**src/rtl/run_splitter_2.sv**
```systemverilog
// Deals one tuple stream into two show-ahead lane FIFOs as alternating runs, each closed by a key==0 terminator.
// Optional key-order checker enabled by defining RUN_SPLIT_CHECK_EN.

module run_splitter_2_lane #(
  parameter int DW    = 64,
  parameter int DEPTH = 16,
  parameter int AW    = $clog2(DEPTH)
) (
  input  logic          i_clk,
  input  logic          i_rst_n,
  input  logic          i_wr,
  input  logic [DW-1:0] i_wdata,
  input  logic          i_rd,
  output logic [DW-1:0] o_rdata,
  output logic          o_empty,
  output logic [AW:0]   o_free,
  output logic          o_wr_drop,
  output logic          o_rd_under
);
  logic [DW-1:0] mem [DEPTH];
  logic [AW:0]   wptr, rptr;
  logic          full, rd_ok, wr_ok;

  assign o_empty    = (wptr == rptr);
  assign full       = (wptr[AW] != rptr[AW]) && (wptr[AW-1:0] == rptr[AW-1:0]);
  assign rd_ok      = i_rd && !o_empty;
  // A pop in the same cycle frees the slot, so a write to a full lane still lands.
  assign wr_ok      = i_wr && (!full || rd_ok);
  assign o_wr_drop  = i_wr && !wr_ok;
  assign o_rd_under = i_rd && o_empty;
  assign o_free     = (AW+1)'(DEPTH) - (wptr - rptr);
  assign o_rdata    = o_empty ? '0 : mem[rptr[AW-1:0]];

  always_ff @(posedge i_clk)
    if (wr_ok) mem[wptr[AW-1:0]] <= i_wdata;

  always_ff @(posedge i_clk or negedge i_rst_n) begin
    if (!i_rst_n) begin
      wptr <= '0;
      rptr <= '0;
    end else begin
      if (wr_ok) wptr <= wptr + 1'b1;
      if (rd_ok) rptr <= rptr + 1'b1;
    end
  end
endmodule

module run_splitter_2 #(
  parameter int DATA_WIDTH = 64,
  parameter int KEY_WIDTH  = 32,
  parameter int RUN_LEN    = 8,
  parameter int FIFO_DEPTH = 16
) (
  input  logic                  i_clk,
  input  logic                  i_rst_n,
  input  logic [DATA_WIDTH-1:0] i_data,
  input  logic                  i_write,
  output logic                  o_ready,
  input  logic                  i_flush,
  output logic [DATA_WIDTH-1:0] o_data_1,
  output logic                  o_empty_1,
  input  logic                  i_read_1,
  output logic [DATA_WIDTH-1:0] o_data_2,
  output logic                  o_empty_2,
  input  logic                  i_read_2,
  output logic                  o_overrun,
  output logic                  o_underrun
`ifdef RUN_SPLIT_CHECK_EN
  ,
  output logic                  o_order_err
`endif
);
  localparam int NUM_LANES = 2;
  localparam int AW        = $clog2(FIFO_DEPTH);
  localparam int CW        = $clog2(RUN_LEN + 1);

  logic [NUM_LANES-1:0][DATA_WIDTH-1:0] lane_wdata, lane_rdata;
  logic [NUM_LANES-1:0][AW:0]           lane_free;
  logic [NUM_LANES-1:0]                 lane_wr, lane_rd, lane_empty, lane_drop, lane_under, lane_ready;
  logic [NUM_LANES-1:0]                 pt, pt_n;

  logic          lane, lane_n;   // 0 = lane 1, 1 = lane 2
  logic [CW-1:0] cnt, cnt_n, cnt_inc;
  logic          close, key_zero;

  assign key_zero = (i_data[KEY_WIDTH-1:0] == '0);
  assign cnt_inc  = cnt + 1'b1;
  assign lane_rd  = {i_read_2, i_read_1};

  always_comb begin
    close  = 1'b0;
    lane_n = lane;
    cnt_n  = cnt;
    if (i_write) begin
      if (key_zero) begin
        cnt_n  = '0;
        lane_n = ~lane;
      end else if (cnt_inc == CW'(RUN_LEN) || i_flush) begin
        close  = 1'b1;
        cnt_n  = '0;
        lane_n = ~lane;
      end else begin
        cnt_n = cnt_inc;
      end
    end else if (i_flush && cnt != '0) begin
      close  = 1'b1;
      cnt_n  = '0;
      lane_n = ~lane;
    end
  end

  // The run FSM toggles lanes on every close, so a pending terminator never shares a lane with a data write.
  genvar l;
  generate
    for (l = 0; l < NUM_LANES; l++) begin : g_lane
      logic data_hit;
      assign data_hit      = i_write && (lane == 1'(l));
      assign lane_wr[l]    = data_hit || pt[l];
      assign lane_wdata[l] = data_hit ? i_data : '0;
      assign pt_n[l]       = close && (lane == 1'(l));
      assign lane_ready[l] = (lane_free[l] >= (AW+1)'(3));

      run_splitter_2_lane #(.DW(DATA_WIDTH), .DEPTH(FIFO_DEPTH)) u_lane (
        .i_clk      (i_clk),
        .i_rst_n    (i_rst_n),
        .i_wr       (lane_wr[l]),
        .i_wdata    (lane_wdata[l]),
        .i_rd       (lane_rd[l]),
        .o_rdata    (lane_rdata[l]),
        .o_empty    (lane_empty[l]),
        .o_free     (lane_free[l]),
        .o_wr_drop  (lane_drop[l]),
        .o_rd_under (lane_under[l])
      );
    end
  endgenerate

  assign o_ready   = &lane_ready;
  assign o_data_1  = lane_rdata[0];
  assign o_data_2  = lane_rdata[1];
  assign o_empty_1 = lane_empty[0];
  assign o_empty_2 = lane_empty[1];

  always_ff @(posedge i_clk or negedge i_rst_n) begin
    if (!i_rst_n) begin
      lane       <= 1'b0;
      cnt        <= '0;
      pt         <= '0;
      o_overrun  <= 1'b0;
      o_underrun <= 1'b0;
    end else begin
      lane <= lane_n;
      cnt  <= cnt_n;
      pt   <= pt_n;
      if (|lane_drop)  o_overrun  <= 1'b1;
      if (|lane_under) o_underrun <= 1'b1;
    end
  end

`ifdef RUN_SPLIT_CHECK_EN
  logic [KEY_WIDTH-1:0] prev_key;

  // cnt==0 marks the first tuple of a run, which has nothing to compare against.
  always_ff @(posedge i_clk or negedge i_rst_n) begin
    if (!i_rst_n) begin
      prev_key    <= '0;
      o_order_err <= 1'b0;
    end else if (i_write && !key_zero) begin
      prev_key <= i_data[KEY_WIDTH-1:0];
      if (cnt != '0 && i_data[KEY_WIDTH-1:0] < prev_key) o_order_err <= 1'b1;
    end
  end
`endif
endmodule

```
**config.mk**
```make
export PLATFORM = asap7
export DESIGN_NAME = run_splitter_2
export DESIGN_NICKNAME = d
export VERILOG_FILES = /design/src/rtl/run_splitter_2.sv
export SDC_FILE = /design/constraint.sdc
export NUM_CORES = 2
export LEC_CHECK = 0
export BUFFER_PORTS_ARGS = -buffer_cell BUFx4_ASAP7_75t_R
export CAP_MARGIN = 20
export CORE_MARGIN = 1.2
export CORE_UTILIZATION = 55
export CORNER = WC
export DETAILED_ROUTE_END_ITERATION = 7
export MAX_ROUTING_LAYER = M5
export PLACE_DENSITY = 0.74
export RECOVER_POWER = 25
export SYNTH_ARGS = -nofsm -noshare
export SYNTH_HDL_FRONTEND = slang
export SYNTH_HIERARCHICAL = 1
export SYNTH_MINIMUM_KEEP_SIZE = 0
export SYNTH_SLANG_ARGS = --single-unit
```
**constraint.sdc**
```tcl
# times in ps, capacitances in fF
create_clock -name i_clk -period 670 [get_ports i_clk]
set_input_delay 67 -clock i_clk [delete_from_list [all_inputs] [get_ports i_clk]]
set_output_delay 67 -clock i_clk [all_outputs]
set_load 5 [all_outputs]
```
Yosys cells after proc, flatten, opt, wreduce, memory -nomap -nowiden

Memories as Yosys holds them, arrays and structs flattened.
Index checks and enable logic that the tools add are counted.

Add/sub/neg operators: 9
Multiply operators: 0
Equal/unequal tests: 8
$lt $le $gt $ge: 2
Bitwise gates (word level): 1
Divide/modulo/power cells: 0
Shifts and indexed selects: 0
Mux-type cells: 20
Reductions and logical operators: 33

Operators by type and width:

| operator            | count |
|---|---|
| $mux 64             | 4 |
| $logic_not 32->1    | 1 |
| $add 5x1->5 const B | 4 |
| $mux 4              | 4 |
| $logic_and 1x1->1   | 15 |
| $mux 1              | 12 |
| $eq 5x5->1          | 2 |
| $ge 5x2->1 const B  | 2 |
| $sub 5x5->5         | 2 |
| $sub 5x5->5 const A | 2 |
| $eq 4x4->1          | 2 |
| $logic_not 1->1     | 6 |
| $logic_or 1x1->1    | 5 |
| $add 4x1->4 const B | 1 |
| $eq 4x4->1 const B  | 1 |
| $reduce_and 2->1    | 2 |
| $reduce_bool 4->1   | 1 |
| $reduce_or 2->1     | 2 |
| $ne 3x1->1 const B  | 1 |
| $ne 1x1->1          | 2 |
| $reduce_bool 2->1   | 1 |
| $not 1->1           | 1 |

Bits in writable memories: 2,048
Register bits: 29
Bits in latches: 0
Memories kept: 2
Output and inout bits: 133
ROM bits: 0
Word-level logic and storage cells: 84

Memories:

| memory               | depth | width | read ports | clocked after memory_dff | wr ports | line | RTL |
|---|---|---|---|---|---|---|---|
| g_lane[0].u_lane.mem | 16    | 64    | 1          | 0                        | 1        | 20   | `logic [DW-1:0] mem [DEPTH];` |
| g_lane[1].u_lane.mem | 16    | 64    | 1          | 0                        | 1        | 20   |  |

Logic depth before layout (Yosys ltp)

Depth after elaboration: 8
Gate-level depth with buffers: 11
Mapped depth without buffers: 8

Cells and area by module

The synthesis kept the hierarchy.

Modules (own cells, without submodules):

| module                                  | instances | area an instance (um2) | sequential area each (um2) | cells each |
|---|---|---|---|---|
| run_splitter_2_lane at g_lane[0].u_lane | 1         | 689.357                | 302.389                    | 5,143 |
| run_splitter_2_lane at g_lane[1].u_lane | 1         | 689.138                | 302.389                    | 5,143 |
| run_splitter_2                          | 1         | 21.768                 | 3.412                      | 220 |

Worst setup path after synthesis

No wires, ideal clock.

Path type: reg2out
Start: register g_lane[1].u_lane.rptr[0]
End: output port o_ready
Stages on the path, launching flop included: 11
Data arrival time: 498.7 ps
Slack: 104.3 ps
Data required time: 603.0 ps
Cell sequence: DFFASRHQNx1 INVx1 BUFx2 BUFx2 OA21x2 INVx1 FAx1 XOR2x2 OR3x1 AO21x1 AND2x2

RTL lines:

| item                   | line | RTL |
|---|---|---|
| start, declared        | 21   | `logic [AW:0] wptr, rptr;` |
| start signal, assigned | 43   | `if (rd_ok) rptr <= rptr + 1'b1;` |
| end, declared          | 58   | `output logic o_ready,` |

Final worst setup path

Start: register g_lane[1].u_lane.rptr[0]
End: output port o_data_2[0]

Word-level cells in the longest chain between the ends: 2

RTL lines:

| item                                               | line | RTL |
|---|---|---|
| $mem_v2 16x64 / $eq 5x5->1 (equally long branches) | --   |  |
| $mux 64 *                                          | 32   | `assign o_rdata = o_empty ? '0 : mem[rptr[AW-1:0]];` |
| end, declared                                      | 63   | `output logic [DATA_WIDTH-1:0] o_data_2,` |

Mark *: on every way between the ends. The rest lies on a longest branch, timed or not.

==> run summary <==
Status = complete, but fails checks
Violated checks = max-slew violations, negative setup slack
Max frequency = 1370 MHz
Vias in the first global route = 83300
Nets = 10380
Cells after Synth = 10510
TritonCTS clock tree = done
Mapped cell area = 1400 µm²
Vias per inst = 8.715
Via count = 95490
Hold/Removal Path Class = primary input to flop
Critical Path AT = 663 ps
Final worst slack = -60.16 ps
Clock skew = 16.58 ps
Slowest stage cell, crit path = DFFASRHQNx1
Hold Crit Depth = 3
WHS Endpoint = g_lane[0].u_lane/mem[15][58]
Drt initial violations = 2141
DRT Pass-1 Iters = 6
DIE AREA = 2794 µm²
Tot Pwr = 18.38 mW
Post-synthesis sequential area ratio = 43.43%
Clock Path Buffers = 3
Critical R2R Capture = g_lane[1].u_lane/mem[5][41]
Synthesis-to-layout area growth = 5.037%
Design Area, Final = 1471 µm²
Final setup vio count = 377
RSZ-0062 raised after global routing = yes
Pin count of the biggest net entering global routing = 97
Min Tclk post-route = 730.2 ps
R2r startpoint = lane
Final WL = 34.32 mm
Final hold viol count = 0
Most used DFF post-synth = DFFHQNx1
CP Data Required Time = 603 ps
Cts bufs inserted = 113
CP peak stage delay = 95 ps
Number of remaining DRC errors = 0
Worst-path clk slew = 22 ps
Pwr per Cell Area = 12490 nW/µm²
Clk sink count = 2077
Final period utilization = 109.0%
Cell row count = 186
Ys async rst share = 1.396%
CP Class = flop to primary output
Ant. Diodes = 0
Avg WL per Cell = 3.132 µm
Proportion of layout cells with a drive suffix above 1 = 27.51%
CP Cell Sequence = BUFx6f, BUFx12f, INVx13, BUFx12f, BUFx4f, OA211x2, AO21x1, OR3x1, AOI21x1, BUFx6f
Max-Cap Viols = 0
Hold Path Origin = i_data[58]
Overflow after GRT = 0
Initial Utilization = 55.34%
Leak = 17770 nW
Max_slew headroom = -62.69%
Worst-Skew Late Latency = 151 ps
Core region area = 2530 µm²
Util after Layout = 58.13%
First-pass GRT wire length = 49.23 mm
Detailed Place HPWL = 19.66 mm
#FFs+latches synth = 2077
CP max FO = 15
DP Area = 1368 µm²
Buffer type at the clock tree root = BUFx16f
Netlist cell types = 40
GP Congestion = 0.6202
Synth Warn # = 34
R2r worst-path depth = 4
Crit start category = flop
Worst Tran Pin Value = 520.6 ps
H-tree depth = 3
IO Port Bufs = 202
Register-to-register setup slack = -29 ps
Routed Antenna Nets = 0
Hold slack = 22.59 ps
I/O Pins = 203
Die Span Y = 52.86 µm
Critical Path End Type = primary output
Pins Over Slew Limit = 68
Total GRT Usage = 18.12%
Post-Syn Area per Cell = 0.1333 µm²
Worst vdd ir = 5.311 mV
Die X = 52.86 µm
## flip-flops by register name (all words and copies together) (netlist names)
signal / count
o_overrun: 1
cnt: 4
g_lane.u_lane/wptr: 10
lane: 1
g_lane.u_lane/mem: 2048
pt: 2
g_lane.u_lane/rptr: 10
o_underrun: 1
## cell usage after synthesis (5+ instances only)
cell type    count  share of area (%)
BUFx2          666                3.5
OR4x1           13              0.095
AND2x2         788                4.9
AO22x1         252                2.4
XNOR2x2         26               0.30
BUFx6f          96                1.0
DFFHQNx1      2048                 43
BUFx3          115               0.72
AO21x1        2514                 16
AOI21x1        258                2.1
XOR2x2           9               0.10
AND3x1         142               0.89
OR3x1          263                1.6
NOR2x1        1932                 12
OA211x2        284                2.4
AND5x1           8              0.067
AO21x2         560                4.1
BUFx8            6              0.075
NAND2x1         10              0.062
OAI21x1          5              0.042
INVx1           31              0.097
BUFx12f        111                2.1
OR2x2          261                1.6
BUFx4f          22               0.18
DFFASRHQNx1     29               0.79
OA21x2          16               0.12
## logic make-up (layout without fill, tap and decap cells)
logic type	Yosys count	count (layout)	share of synthesized area, %
compound gates	3893	3893	26.86
xor+xnor	39	39	0.4509
fa+ha+maj	4	4	0.05831
buf+inv	1058	922	7.688
flops	2077	2077	43.43
other cells	3	29	0.009371
simple gates	3432	3433	21.50
## worst max-delay path by stage
stage / start / end / slack, ps / depth (start not counted)
finish: g_lane[1].u_lane/rptr[0] / o_data_2[0] / -60 / 10
global route: g_lane[0].u_lane/rptr[1] / o_ready / -76 / 10
CTS: g_lane[1].u_lane/rptr[1] / o_ready / -64 / 10
detailed placement: g_lane[0].u_lane/rptr[0] / o_data_1[59] / 27 / 8
global placement: g_lane[0].u_lane/rptr[0] / o_data_1[59] / 24 / 8
floorplan: g_lane[1].u_lane/rptr[0] / o_ready / 104 / 10
## worst max-delay path: cells and delay by family (launching register included)
family          cells  cell delay [ps]
buf+inv             6              221
flops               1               95
compound gates      3              128
simple gates        1               50
## report_power, final
| part | leakage [nW] | switching [mW] | total (mW) | internal (mW) |
|---|---|---|---|---|
| Clock | 1370 | 1.02 | 2.61 | 1.58 |
| Combinational | 10200 | 4.14 | 9.20 | 5.05 |
| Sequential | 6190 | 0.967 | 6.57 | 5.60 |
## per-stage QoR
step	worst slack (ps)	TNS (ps)	instances
global placement	24.10	0	10600
global route	-76.46	-13745	10960
floorplan	104.3	0	10530
CTS	-64.21	-6176	10910
detailed placement	26.53	0	10600
finish	-60.16	-7343	10960
## layer usage
layer / vias to the layer above / wire [µm] / global-route usage, %
M5: 0 / 783 / 2.069
M6: 0 / 0 / -
M3: 6831 / 16890 / 29.21
M7: - / 0 / -
M2: 53070 / 12290 / 33.61
M1: 35020 / - / -
M4: 562 / 4356 / 2.671
## placed cells by master (no fill, tap or decap), types with 16 or more instances in the layout
cell type,count
AO21x1,2514
DFFHQNx1,2048
NOR2x1,1932
AND2x2,781
AO21x2,560
OA211x2,284
OR3x1,263
OR2x2,261
AOI21x1,258
AO22x1,250
BUFx6f,248
BUFx2,144
AND3x1,142
BUFx24,115
BUFx12f,80
BUFx4,75
BUFx3,68
BUFx4f,42
BUFx10,29
DFFASRHQNx1,29
TIEHIx1,29
BUFx5,27
XNOR2x2,26
BUFx16f,24
INVx1,20
INVx3,16
OA21x2,16
## layout make-up
class	instances	area, µm²
Fill cell	12210	1059
Multi-Input combinational cell	7369	685.1
Sequential cell	2077	608.2
Timing Repair Buffer	678	93.92
Clock buffer	179	60.17
Tap cell	560	16.33
Clock inverter	26	3.353
Inverter	37	2.304
Tie cell	29	1.268
Timing Repair inverter	2	0.1312
## timing repair
item	in CTS	in global routing
setup buffers	36	21
hold endpoints to repair	36	0
pin swaps	46	99
setup endpoints to repair	131	133
resized for setup	472	195
hold buffers	8	0
gates cloned	57	30
Note: power is estimated with default switching activity, not from simulation.
